==> config.mk <==
export PLATFORM = ihp-sg13g2
export DESIGN_NAME = occupancy_control
export DESIGN_NICKNAME = d
export VERILOG_FILES = /design/src/rtl/occupancy_pkg.sv /design/src/rtl/occupancy_sat_check.sv /design/src/rtl/occupancy_control.sv
export SDC_FILE = /design/constraint.sdc
export NUM_CORES = 1
export LEC_CHECK = 0
export ABC_AREA = 1
export BUFFER_PORTS_ARGS = -buffer_cell sg13g2_buf_2
export CAP_MARGIN = 20
export CORE_AREA = 18 18 81 84
export DETAILED_ROUTE_END_ITERATION = 12
export DIE_AREA = 0 0 99 102
export PLACE_DENSITY = 0.7
export RECOVER_POWER = 50
export REMOVE_ABC_BUFFERS = 1
export SKIP_LAST_GASP = 1
export SYNTH_ARGS = -nofsm -noshare
export SYNTH_HDL_FRONTEND = slang
export SYNTH_SLANG_ARGS = --single-unit
==> constraint.sdc <==
create_clock -name clock -period 1.3 [get_ports clock]
set_clock_uncertainty 0.2 [all_clocks]
set_input_delay 0.065 -clock clock [delete_from_list [all_inputs] [get_ports clock]]
set_output_delay 0.065 -clock clock [all_outputs]
set_load 0.005 [all_outputs]
==> src/rtl/occupancy_pkg.sv <==
// Shared types and constants for the occupancy-grid update controller.
package occupancy_pkg;

    localparam int X_WIDTH = 5;
    localparam int Y_WIDTH = 4;
    localparam int DATA_W  = 8;

    localparam logic [DATA_W-1:0] SAT_MIN_DEFAULT = 8'd0;
    localparam logic [DATA_W-1:0] SAT_MAX_DEFAULT = 8'd255;

    typedef enum logic [2:0] {
        IDLE      = 3'd0,
        CLR_INIT  = 3'd1,
        CLR_RUN   = 3'd2,
        UPD_READ  = 3'd3,
        UPD_WRITE = 3'd4,
        DONE      = 3'd5
    } occ_state_t;

endpackage

==> src/rtl/occupancy_sat_check.sv <==
// Decides whether a log-odds update would push a cell past its saturation limit.
module occupancy_sat_check
    import occupancy_pkg::*;
(
    input  logic [DATA_W-1:0] data_i,
    input  logic              free_i,
    input  logic [DATA_W-1:0] sat_min_i,
    input  logic [DATA_W-1:0] sat_max_i,
    output logic              suppress_o
);

    assign suppress_o = free_i ? (data_i == sat_min_i) : (data_i == sat_max_i);

endmodule

==> src/rtl/occupancy_control.sv <==
// Command FSM for the occupancy map: full-map clear sweeps and single-cell
// read-modify-write log-odds updates against an external RAM datapath.
module occupancy_control
    import occupancy_pkg::*;
#(
    parameter int                RAM_LATENCY = 1,
    parameter logic [DATA_W-1:0] SAT_MIN     = SAT_MIN_DEFAULT,
    parameter logic [DATA_W-1:0] SAT_MAX     = SAT_MAX_DEFAULT
) (
    input  logic               clock,
    input  logic               reset,
    input  logic               cmd_valid,
    output logic               cmd_ready,
    input  logic               cmd_clear,
    input  logic               cmd_free,
    input  logic [X_WIDTH-1:0] cmd_x,
    input  logic [Y_WIDTH-1:0] cmd_y,
    output logic               done,
    output logic               saturated,
    input  logic [DATA_W-1:0]  data_out,
    input  logic               count_done,
    output logic [X_WIDTH-1:0] x,
    output logic [Y_WIDTH-1:0] y,
    output logic               zero_cell,
    output logic               write_enable,
    output logic               cell_is_free,
    output logic               reset_counter,
    output logic               enable_counter
);

    // Down-counter preload: UPD_READ exits when the counter reaches zero.
    localparam logic [1:0] LAT_INIT = 2'(RAM_LATENCY - 1);

    occ_state_t         state_q, state_d;
    logic [X_WIDTH-1:0] x_q, x_d;
    logic [Y_WIDTH-1:0] y_q, y_d;
    logic               free_q, free_d;
    logic               sat_q, sat_d;
    logic [1:0]         lat_q, lat_d;
    logic               suppress;

    occupancy_sat_check u_sat_check (
        .data_i     (data_out),
        .free_i     (free_q),
        .sat_min_i  (SAT_MIN),
        .sat_max_i  (SAT_MAX),
        .suppress_o (suppress)
    );

    always_ff @(posedge clock or posedge reset) begin
        if (reset) begin
            state_q <= IDLE;
            x_q     <= '0;
            y_q     <= '0;
            free_q  <= 1'b0;
            sat_q   <= 1'b0;
            lat_q   <= '0;
        end else begin
            state_q <= state_d;
            x_q     <= x_d;
            y_q     <= y_d;
            free_q  <= free_d;
            sat_q   <= sat_d;
            lat_q   <= lat_d;
        end
    end

    always_comb begin
        state_d = state_q;
        x_d     = x_q;
        y_d     = y_q;
        free_d  = free_q;
        sat_d   = sat_q;
        lat_d   = lat_q;
        case (state_q)
            IDLE: begin
                if (cmd_valid) begin
                    sat_d = 1'b0;
                    if (cmd_clear) begin
                        state_d = CLR_INIT;
                    end else begin
                        state_d = UPD_READ;
                        x_d     = cmd_x;
                        y_d     = cmd_y;
                        free_d  = cmd_free;
                        lat_d   = LAT_INIT;
                    end
                end
            end
            CLR_INIT: state_d = CLR_RUN;
            CLR_RUN: begin
                if (count_done) state_d = DONE;
            end
            UPD_READ: begin
                if (lat_q == 2'd0) state_d = UPD_WRITE;
                else               lat_d   = lat_q - 2'd1;
            end
            UPD_WRITE: begin
                sat_d   = suppress;
                state_d = DONE;
            end
            DONE:    state_d = IDLE;
            default: state_d = IDLE;
        endcase
    end

    // Strobes decode from the registered state only, so an async reset clears them at once.
    always_comb begin
        cmd_ready      = 1'b0;
        done           = 1'b0;
        saturated      = 1'b0;
        zero_cell      = 1'b0;
        write_enable   = 1'b0;
        cell_is_free   = 1'b0;
        reset_counter  = 1'b0;
        enable_counter = 1'b0;
        case (state_q)
            IDLE:     cmd_ready = 1'b1;
            CLR_INIT: begin
                reset_counter = 1'b1;
                zero_cell     = 1'b1;
            end
            CLR_RUN: begin
                zero_cell      = 1'b1;
                write_enable   = 1'b1;
                enable_counter = 1'b1;
            end
            UPD_WRITE: begin
                cell_is_free = free_q;
                write_enable = ~suppress;
            end
            DONE: begin
                done      = 1'b1;
                saturated = sat_q;
            end
            default: ;
        endcase
    end

    assign x = x_q;
    assign y = y_q;

endmodule

==> results.tsv, run 1 <==
stage	metric	value	unit
worst_setup_path	r2r_slack	170	ps
detailed_routing	top_layer	Metal4	
logic_synthesis	syn_area_per_cell	13.85	um2
timing	final_max_slew_viol_count	0	
logic_synthesis	synthTopCellsByArea	dfrbpq_1 48%, nand2_1 13%, inv_1 8.0%, nand3_1 5.5%, o21ai_1 5.5%	
placed_design	gp_congestion	0.5286	
logic_synthesis	yosysTopAreaCell	dfrbpq_1	
floorplanning	core_area	4010	um2
floorplanning	die_y	102	um
logic_synthesis	synth_top_flop_cell	dfrbpq_1	
global_routing	antenna_found_initial	0	
power_and_ir_drop	clkPwrFrac	9.6	%
flow_run	maxCapViolCount	0	
detailed_routing	routed-wl-metal4	52	um
power_and_ir_drop	p_leak	124.9	nW
detailed_routing	drc_errors	0	
floorplanning	initial_core_util	40.77	%
clocking	cts_buffer_depth	2	
cells_and_area	final_layout_size_suffix_gt1_share	24.46	%
detailed_routing	drtIter0Drc	40	
timing	finalCritPeriodShare	91.11	%
power_and_ir_drop	power_frac_seq	57.3	%
power_and_ir_drop	ir_worst_vdd	11650	uV
power_and_ir_drop	switching_power	0.5059	mW
placed_design	placedCellCount	160	
cells_and_area	fin_util	57.01	%
detailed_routing	wl_metal3	1684	um
logic_synthesis	synth_compound_area_share	7.769	%
placed_design	dp_hpwl	2733	um
global_routing	grt_max_degree	9	
logic_synthesis	post-synth-top-area-fraction	47.95	%
worst_setup_path	r2r_cells	5	
logic_synthesis	synth_comb_area_leader	simple AND/OR/NAND/NOR gates	
floorplanning	taps	0	
worst_setup_path	arrival	920	ps
timing	hold_violations	0	
logic_synthesis	synth_area	1635	um2
timing	drv_fanout	0	
global_routing	overflow	0	
logic_synthesis	synth_xor_area_share	0	%
logic_synthesis	yosys-top-cells-count	30 x nand2_1, 24 x inv_1, 16 x dfrbpq_1	
floorplanning	dieArea	10100	um2
logic_synthesis	yosysWarnings	1	
power_and_ir_drop	internal_power	1.319	mW
worst_hold_path	min_path_type	primary input to register	
floorplanning	die_w	99	um
detailed_routing	dr.pass1.iters	4	
clocking	cts.sinks	16	
worst_setup_path	worst_setup_path_end_kind	output port	
timing	setup_viol	0	
outcome	status	completed	
clocking	cts_buffers	5	
worst_hold_path	holdPathStages	7	
floorplanning	rows	17	
clocking	cts_tree	built	
power_and_ir_drop	p_per_area	798.1	nW/um2
logic_synthesis	ys_seq_elements	16	
logic_synthesis	ys_seq_area_share	47.95	%
global_routing	first_global_vias	907	
power_and_ir_drop	switching_share	27.73	%
worst_setup_path	critPathKind	primary input to output port	
logic_synthesis	synthCells	118	
clocking	clock_latency	180	ps
detailed_routing	num_vias	866	
logic_synthesis	yosysMostFrequentCell	nand2_1	
worst_setup_path	crit_path_start_kind	primary input	
clocking	cts-root-buf	buf_2	
worst_hold_path	min_to	sat_q	
worst_setup_path	worstPathRequired	1030	ps
detailed_routing	wirelength_metal2	1726	um
power_and_ir_drop	p_total	1.825	mW
timing	final.setup.tns	0	ps
timing	max_freq	844.3	MHz
detailed_routing	drt-wirelength-per-cell	18.82	um
logic_synthesis	synthDistinctLibCells	20	
global_routing	grt_pass1_wl	5767	um
worst_setup_path	reg2reg_to	y[1]	
logic_synthesis	synthMuxAreaShare	0	%
timing	slew_headroom	91.27	%
detailed_routing	wirelength	3463	um
timing	grt_setup_unrepaired	true	
global_routing	track_usage	5.309	%
timing	tightest_slew	218.9	ps
timing	period_minus_slack	1184	ps
placed_design	port_buffers	39	
power_and_ir_drop	pwr-share-comb	33.1	%
cells_and_area	diodes	0	
worst_setup_path	cp_max_fo	2	
cells_and_area	area_growth	39.84	%
clocking	clkTransAtPathRegs	40	ps
clocking	cts_htree_levels	2	
placed_design	placed_cell_area	1949	um2
floorplanning	pin_count	40	
worst_hold_path	hp-start	data_out[4]	
cells_and_area	nets	209	
cells_and_area	fin_area	2286	um2
logic_synthesis	yosys.area_share.simple	30.08	%
detailed_routing	vias_per_cell	4.707	
cells_and_area	final_cells	184	
worst_setup_path	reg2reg_from	state_q[0]	
detailed_routing	antenna_left	0	
worst max path at each step:
stage          slack, ps        start  depth (start not counted)           end
2_1_floorplan        -50   state_q[0]                          5      lat_q[0]
3_3_place_gp         180   state_q[0]                          4          x[1]
3_5_place_dp         110   state_q[0]                          4          y[0]
4_1_cts               20   state_q[0]                          6  write_enable
5_1_grt              -20   state_q[0]                          6  write_enable
6_report             120  data_out[1]                          7  write_enable
power groups by stage:
stage          Combinational, mW  Sequential, mW  Clock [mW]
3_5_place_dp               0.582            1.05           0
6_report                   0.604            1.05       0.175
4_1_cts                    0.614            1.05       0.182
2_1_floorplan              0.310            1.04           0
5_1_grt                    0.688            1.07       0.209
3_3_place_gp               0.569            1.05           0
worst max-delay path: stages:
cell           delay, ps
dlygate4sd3_1        360
buf_2                 80
nor3_1               100
nand3_1              110
nand3_1               60
nand2_1               60
buf_2                 80
cell type report:
cell class | count | area [um2]
fill | 217 | 1724
clock buffer | 5 | 45.36
multi-input combinational | 73 | 626.0
timing repair buffer | 64 | 682.2
sequential | 16 | 783.8
inverter | 26 | 148.8
per-layer routing:
metal   global-route usage (%)  up-vias
Metal3                   8.956       10
Metal4                       0        0
Metal5                       0        -
Metal2                   12.60      349
Metal1                       -      507
sequential cells by signal, indices dropped and copies added (netlist names):
| register | cells |
|---|---|
| free_q | 1 |
| lat_q | 2 |
| sat_q | 1 |
| state_q | 3 |
| x | 5 |
| y | 4 |
through the flow:
| stage | hold WS (ps) | setup slack, ps |
|---|---|---|
| global route | 31.71 | -23.34 |
| finish | 31.75 | 115.5 |
| global placement | 37.84 | 176.4 |
| detailed placement | 42.21 | 112.7 |
| floorplan | -33.28 | -54.89 |
| CTS | 31.42 | 21.13 |
layout by cell type (no fill, tap or decap):
| master | n |
|---|---|
| nor2_1 | 5 |
| nor3_2 | 2 |
| o21ai_1 | 10 |
| dfrbpq_1 | 16 |
| a21oi_1 | 4 |
| nor2b_2 | 1 |
| buf_1 | 15 |
| buf_2 | 36 |
| nor3_1 | 4 |
| buf_4 | 1 |
| nand2_1 | 30 |
| nor2b_1 | 1 |
| or2_1 | 1 |
| inv_4 | 1 |
| nor2_2 | 3 |
| inv_1 | 24 |
| inv_2 | 1 |
| dlygate4sd3_1 | 17 |
| and3_1 | 1 |
| nand3_1 | 10 |
| and2_1 | 1 |
timing repair:
action                     CTS  global route
setup endpoints to repair    0             7
hold endpoints to repair    14             0
hold buffers                17             0
gates resized for setup      0             2
setup buffers                0             2
kinds of logic after synthesis:
family,count (synthesis)
buf+inv,29
compound gates,14
flops,16
simple gates,59
Power figures use the tool's default switching activity.
==> run 2, diff against run 1 <==
--- a/config.mk
+++ b/config.mk
@@ -8,9 +8,9 @@
 export ABC_AREA = 1
 export BUFFER_PORTS_ARGS = -buffer_cell sg13g2_buf_2
 export CAP_MARGIN = 20
-export CORE_AREA = 18 18 81 84
+export CORE_AREA = 24 24 87 90
 export DETAILED_ROUTE_END_ITERATION = 12
-export DIE_AREA = 0 0 99 102
+export DIE_AREA = 0 0 111 114
 export PLACE_DENSITY = 0.7
 export RECOVER_POWER = 50
 export REMOVE_ABC_BUFFERS = 1
==> results.tsv, run 2 (synthesized netlist as in run 1, its figures left out) <==
stage	metric	value	unit
outcome	status	completed	
worst_setup_path	critPathMaxStageDelay	360	ps
worst_setup_path	arrival	920	ps
timing	holdWs	28.46	ps
floorplanning	die_w	111	um
cells_and_area	fin_util	59.73	%
detailed_routing	drc_errors	0	
worst_setup_path	crit_path_start_kind	primary input	
clocking	cts_buffer_depth	2	
timing	final_max_slew_viol_count	0	
global_routing	grt_pass1_wl	6098	um
timing	finalCritPeriodShare	90.84	%
worst_setup_path	r2r_slack	140	ps
global_routing	grt_max_degree	9	
detailed_routing	dr.pass1.iters	4	
cells_and_area	diodes	0	
timing	slew_headroom	91.17	%
clocking	cts_tree	built	
cells_and_area	largest_reg_flops	5	
detailed_routing	vias_per_cell	4.978	
detailed_routing	num_vias	906	
worst_setup_path	critPathKind	primary input to output port	
timing	hold_violations	0	
worst_setup_path	worstPathRequired	1030	ps
floorplanning	rows	16	
global_routing	first_global_vias	932	
cells_and_area	final_layout_size_suffix_gt1_share	23.63	%
placed_design	gp_congestion	0.5594	
global_routing	overflow	0	
worst_setup_path	reg2reg_to	y[1]	
worst_setup_path	crit_end	write_enable	
worst_setup_path	cp_max_fo	2	
flow_run	maxCapViolCount	0	
floorplanning	dieArea	12650	um2
clocking	cts-root-buf	buf_2	
timing	grt_setup_unrepaired	false	
detailed_routing	drtIter0Drc	55	
worst_hold_path	holdPathStages	7	
cells_and_area	nets	207	
worst_setup_path	path_cells	dlygate4sd3_1, buf_2, nor3_1, nand3_1, nand3_1, nand2_1, buf_2	
power_and_ir_drop	p_leak	110.5	nW
worst_setup_path	r2r_cells	4	
detailed_routing	antenna_left	0	
timing	setup_viol	0	
detailed_routing	wirelength	3827	um
timing	tightest_slew	221.4	ps
power_and_ir_drop	ir_worst_vdd	9198	uV
clocking	cts_htree_levels	2	
clocking	cts_buffers	5	
floorplanning	core_area	3803	um2
worst_hold_path	min_path_type	primary input to register	
timing	period_minus_slack	1181	ps
worst_setup_path	critPathLaunch	data_out[6]	
global_routing	antenna_found_initial	0	
placed_design	port_buffers	39	
detailed_routing	drt-wirelength-per-cell	21.03	um
cells_and_area	final_cell_mix	35 x buf_2, 30 x nand2_1, 24 x inv_1, 18 x dlygate4sd3_1, 16 x dfrbpq_1	
global_routing	track_usage	4.528	%
power_and_ir_drop	p_per_area	808.2	nW/um2
floorplanning	initial_core_util	42.99	%
floorplanning	die_y	114	um
cells_and_area	final_common_cell	buf_2	
worst_setup_path	worst_setup_path_end_kind	output port	
cells_and_area	n_fill_cell	212	
clocking	cts.sinks	16	
timing	drv_fanout	0	
cells_and_area	area_growth	38.96	%
clocking	clkTransAtPathRegs	50	ps
placed_design	dp_hpwl	3097	um
worst_setup_path	critPathSlowestCell	dlygate4sd3_1	
worst_setup_path	reg2reg_from	state_q[0]	
timing	max_freq	846.8	MHz
floorplanning	taps	0	
clocking	clock_latency	180	ps
floorplanning	pin_count	40	
run 2: cell count changes in the layout (fill, tap and decap cells not counted), sizes merged:
cell,previous run,this run
buf,52,49
dlygate4sd3,17,18
run 2: worst min-delay path by stage:
stage	start	to	slack, ps
6_report	data_out[4]	sat_q	30
5_1_grt	data_out[0]	sat_q	30
4_1_cts	data_out[4]	sat_q	20
3_5_place_dp	cmd_free	free_q	50
3_3_place_gp	cmd_free	free_q	40
2_1_floorplan	cmd_free	free_q	-30
run 2: cell type report:
cell class / instances / area (um2) / area share [%]
clock buffer: 5 / 45.36 / 1.997
multi-input combinational: 73 / 626.0 / 27.56
inverter: 26 / 148.8 / 6.550
timing repair buffer: 62 / 667.7 / 29.39
sequential: 16 / 783.8 / 34.50
run 2: worst max-delay path: cells and delay by family:
family        cells  cell delay [ps]
buf+inv           3              520
simple gates      4              340
run 2: power by group:
| group | internal (mW) | switching [mW] | total, mW |
|---|---|---|---|
| Clock | 0.0758 | 0.103 | 0.179 |
| Combinational | 0.284 | 0.328 | 0.612 |
| Sequential | 0.950 | 0.0947 | 1.04 |
run 2: per-stage QoR:
| stage | setup WS, ps | cell area (um2) | power (mW) | TNS [ps] | cells |
|---|---|---|---|---|---|
| floorplan | -54.89 | 1551 | 1.348 | -513.4 | 115 |
| global placement | 188.7 | 1941 | 1.622 | 0 | 159 |
| detailed placement | 144.8 | 1941 | 1.656 | 0 | 159 |
| CTS | 24.41 | 2281 | 1.865 | 0 | 182 |
| global route | 2.575 | 2272 | 1.970 | 0 | 182 |
| finish | 119.1 | 2272 | 1.836 | 0 | 182 |
run 2: timing repair:
action	in CTS	in global routing
gates resized for setup	0	2
hold buffers	18	0
setup buffers	0	0
endpoints found under the hold margin	16	0
setup endpoints to repair	0	1
run 2: per-layer routing:
| layer | vias up | wire [um] | global-route usage [%] | share of wire (%) |
|---|---|---|---|---|
| Metal4 | 0 | 78 | 0 | 2.0 |
| Metal2 | 377 | 1900 | 10.61 | 50 |
| Metal5 | - | 0 | 0 | 0 |
| Metal1 | 505 | - | - | - |
| Metal3 | 24 | 1848 | 7.843 | 48 |
==> run 3, diff against run 2 <==
--- a/config.mk
+++ b/config.mk
@@ -5,13 +5,11 @@
 export SDC_FILE = /design/constraint.sdc
 export NUM_CORES = 1
 export LEC_CHECK = 0
-export ABC_AREA = 1
 export BUFFER_PORTS_ARGS = -buffer_cell sg13g2_buf_2
 export CAP_MARGIN = 20
 export CORE_AREA = 24 24 87 90
 export DETAILED_ROUTE_END_ITERATION = 12
 export DIE_AREA = 0 0 111 114
-export PLACE_DENSITY = 0.7
 export RECOVER_POWER = 50
 export REMOVE_ABC_BUFFERS = 1
 export SKIP_LAST_GASP = 1
==> constraint.sdc (replaced) <==
create_clock -name clock -period 1.45 [get_ports clock]
set_clock_uncertainty 0.2 [all_clocks]
set_input_delay 0.0725 -clock clock [delete_from_list [all_inputs] [get_ports clock]]
set_output_delay 0.0725 -clock clock [all_outputs]
set_load 0.005 [all_outputs]
==> results.tsv, run 3 <==
stage	metric	value	unit
cells_and_area	final_layout_size_suffix_gt1_share	26.12	%
floorplanning	die_y	114	um
timing	tightest_slew	209.9	ps
logic_synthesis	yosysMostFrequentCell	dfrbpq_1	
clocking	cts_tree	built	
logic_synthesis	synth_top_flop_cell	dfrbpq_1	
global_routing	grt_pass1_wl	5104	um
timing	setup_viol	0	
power_and_ir_drop	p_leak	125.7	nW
worst_setup_path	critPathSlowestCell	dlygate4sd3_1	
timing	holdWs	27.19	ps
detailed_routing	num_vias	729	
detailed_routing	drtIter0Drc	25	
placed_design	port_buffers	39	
timing	slew_headroom	91.63	%
clocking	cts_buffer_depth	2	
timing	finalCritPeriodShare	98.60	%
logic_synthesis	synthCells	71	
cells_and_area	area_growth	47.95	%
logic_synthesis	yosysTopAreaCell	dfrbpq_1	
logic_synthesis	ys_seq_elements	16	
logic_synthesis	syn_area_per_cell	19.29	um2
logic_synthesis	post-synth-top-area-fraction	57.22	%
detailed_routing	vias_per_cell	5.440	
logic_synthesis	ys_seq_area_share	57.22	%
worst_setup_path	critPathMostFrequentCell	dlygate4sd3_1	
worst_setup_path	worstPathRequired	1310	ps
timing	hold_violations	0	
detailed_routing	wirelength_metal2	1691	um
detailed_routing	wl_metal3	1600	um
detailed_routing	routed-wl-metal4	16	um
timing	period_minus_slack	1430	ps
global_routing	grt_max_degree	9	
global_routing	overflow	0	
worst_setup_path	critPathMaxStageDelay	370	ps
worst_setup_path	critPathTopFamily	buffers and inverters	
clocking	clkTransAtPathRegs	50	ps
placed_design	placed_cell_area	1738	um2
worst_setup_path	crit_buf_inv	3	
floorplanning	die_w	111	um
logic_synthesis	yosysWarnings	1	
placed_design	dp_hpwl	2655	um
clocking	cts.sinks	16	
placed_design	gp_congestion	0.5611	
detailed_routing	dr.pass1.iters	4	
power_and_ir_drop	ir_worst_vdd	4500	uV
floorplanning	dieArea	12650	um2
flow_run	maxCapViolCount	0	
detailed_routing	antenna_left	0	
logic_synthesis	synth_area	1370	um2
worst_setup_path	crit_path_start_kind	primary input	
floorplanning	rows	16	
worst_setup_path	arrival	1290	ps
detailed_routing	drt-wirelength-per-cell	24.69	um
floorplanning	taps	0	
detailed_routing	wirelength	3308	um
clocking	postCtsSetupBuffers	0	
cells_and_area	nets	159	
clocking	cts_buffers	5	
global_routing	antenna_found_initial	0	
cells_and_area	n_fill_cell	215	
floorplanning	core_area	3803	um2
logic_synthesis	synthTopCellsByArea	dfrbpq_1 57%, mux2_1 13%, o21ai_1 4.0%, and2_1 2.6%, nand2b_1 2.6%	
clocking	cts-root-buf	buf_2	
cells_and_area	largest_reg_flops	5	
logic_synthesis	yosys-top-cells-count	16 x dfrbpq_1, 10 x mux2_1, 6 x o21ai_1	
logic_synthesis	synthDistinctLibCells	19	
floorplanning	initial_core_util	36.02	%
timing	max_freq	699.5	MHz
cells_and_area	diodes	0	
global_routing	track_usage	3.821	%
cells_and_area	fin_area	2027	um2
timing	final_max_slew_viol_count	0	
outcome	status	completed	
timing	final.setup.tns	0	ps
worst_hold_path	min_path_type	primary input to register	
timing	grt_setup_unrepaired	false	
global_routing	first_global_vias	752	
floorplanning	pin_count	40	
detailed_routing	drc_errors	0	
cells_and_area	final_cell_mix	34 x buf_2, 16 x dfrbpq_1, 16 x dlygate4sd3_1, 14 x buf_1, 10 x mux2_1	
cells_and_area	final_common_cell	buf_2	
clocking	clock_latency	170	ps
worst_setup_path	critPathKind	primary input to register	
clocking	cts_htree_levels	2	
timing	drv_fanout	0	
worst_setup_path	cp_max_fo	2	
power_and_ir_drop	p_per_area	769.5	nW/um2
worst_setup_path	path_cells	dlygate4sd3_1, buf_2, nor3_1, nand4_1, nor2b_1, o21ai_1, dlygate4sd3_1	
worst_setup_path	worst_setup_path_end_kind	register	
-- run 3: changes by cell type after synthesis, sizes merged, moves of 3 or more --
cell    before  now
inv         26    3
and2         1    4
o21ai       10    6
nand2       30    3
nand2b       0    4
nand3       10    3
mux2         0   10
nor3         6    2
-- run 3: where the power goes --
group | switching, mW | total [mW] | internal [mW]
combinational | 0.200 | 0.481 | 0.281
sequential | 0.0819 | 0.920 | 0.838
clock | 0.0906 | 0.159 | 0.0681
-- run 3: metal layers --
layer / vias to the layer above / track usage, % / share of wire, %
Metal1: 385 / - / -
Metal5: - / 0 / 0
Metal3: 8 / 6.394 / 48
Metal4: 0 / 0 / 0.48
Metal2: 336 / 9.256 / 51
-- run 3: timing repair --
action / in CTS / in global routing
endpoints found under the setup margin: 0 / 1
hold buffers: 16 / 0
endpoints found under the hold margin: 16 / 0
resized for setup: 0 / 0
-- run 3: final timing paths --
kind	from	to	slack (ps)	cells after the start
setup / recovery	data_out[3]	sat_q	20	7
hold / removal	count_done	state_q[2]	30	4
setup reg to reg	state_q[0]	sat_q	190	5
hold reg to reg	lat_q[1]	lat_q[1]	90	1
max in group asynchronous	reset	state_q[1]	430	4
min in group asynchronous	reset	y[1]	350	3
-- run 3: tightest hold or removal path, cell delays in order --
cell,delay [ps]
buf_2,60
nor2b_1,80
a21oi_1,80
o21ai_1,80
-- run 3: cell type report --
class / instances / area (um2) / area share, %
sequential: 16 / 783.8 / 38.68
clock buffer: 5 / 45.36 / 2.238
inverter: 3 / 16.33 / 0.8057
multi-input combinational: 51 / 555.2 / 27.39
timing repair buffer: 59 / 626.0 / 30.89
-- run 3: cells by family (layout without fill, tap and decap cells) --
logic type,Yosys count,after routing,synth area share (%)
muxes,10,10,13.25
AOI/OAI and AO/OA,9,9,6.225
and+or+nand+nor,32,32,21.06
buffers and inverters,4,67,2.252
DFF,16,16,57.22
-- run 3: stage by stage --
stage	setup slack, ps	util, %	std cells	total power [mW]
6_report	20.34	53.29	134	1.559
5_1_grt	4.646	53.29	134	1.665
4_1_cts	20.10	53.77	134	1.605
3_5_place_dp	264.1	45.71	113	1.401
3_3_place_gp	352.0	45.71	113	1.392
2_1_floorplan	186.5	-	70	1.151
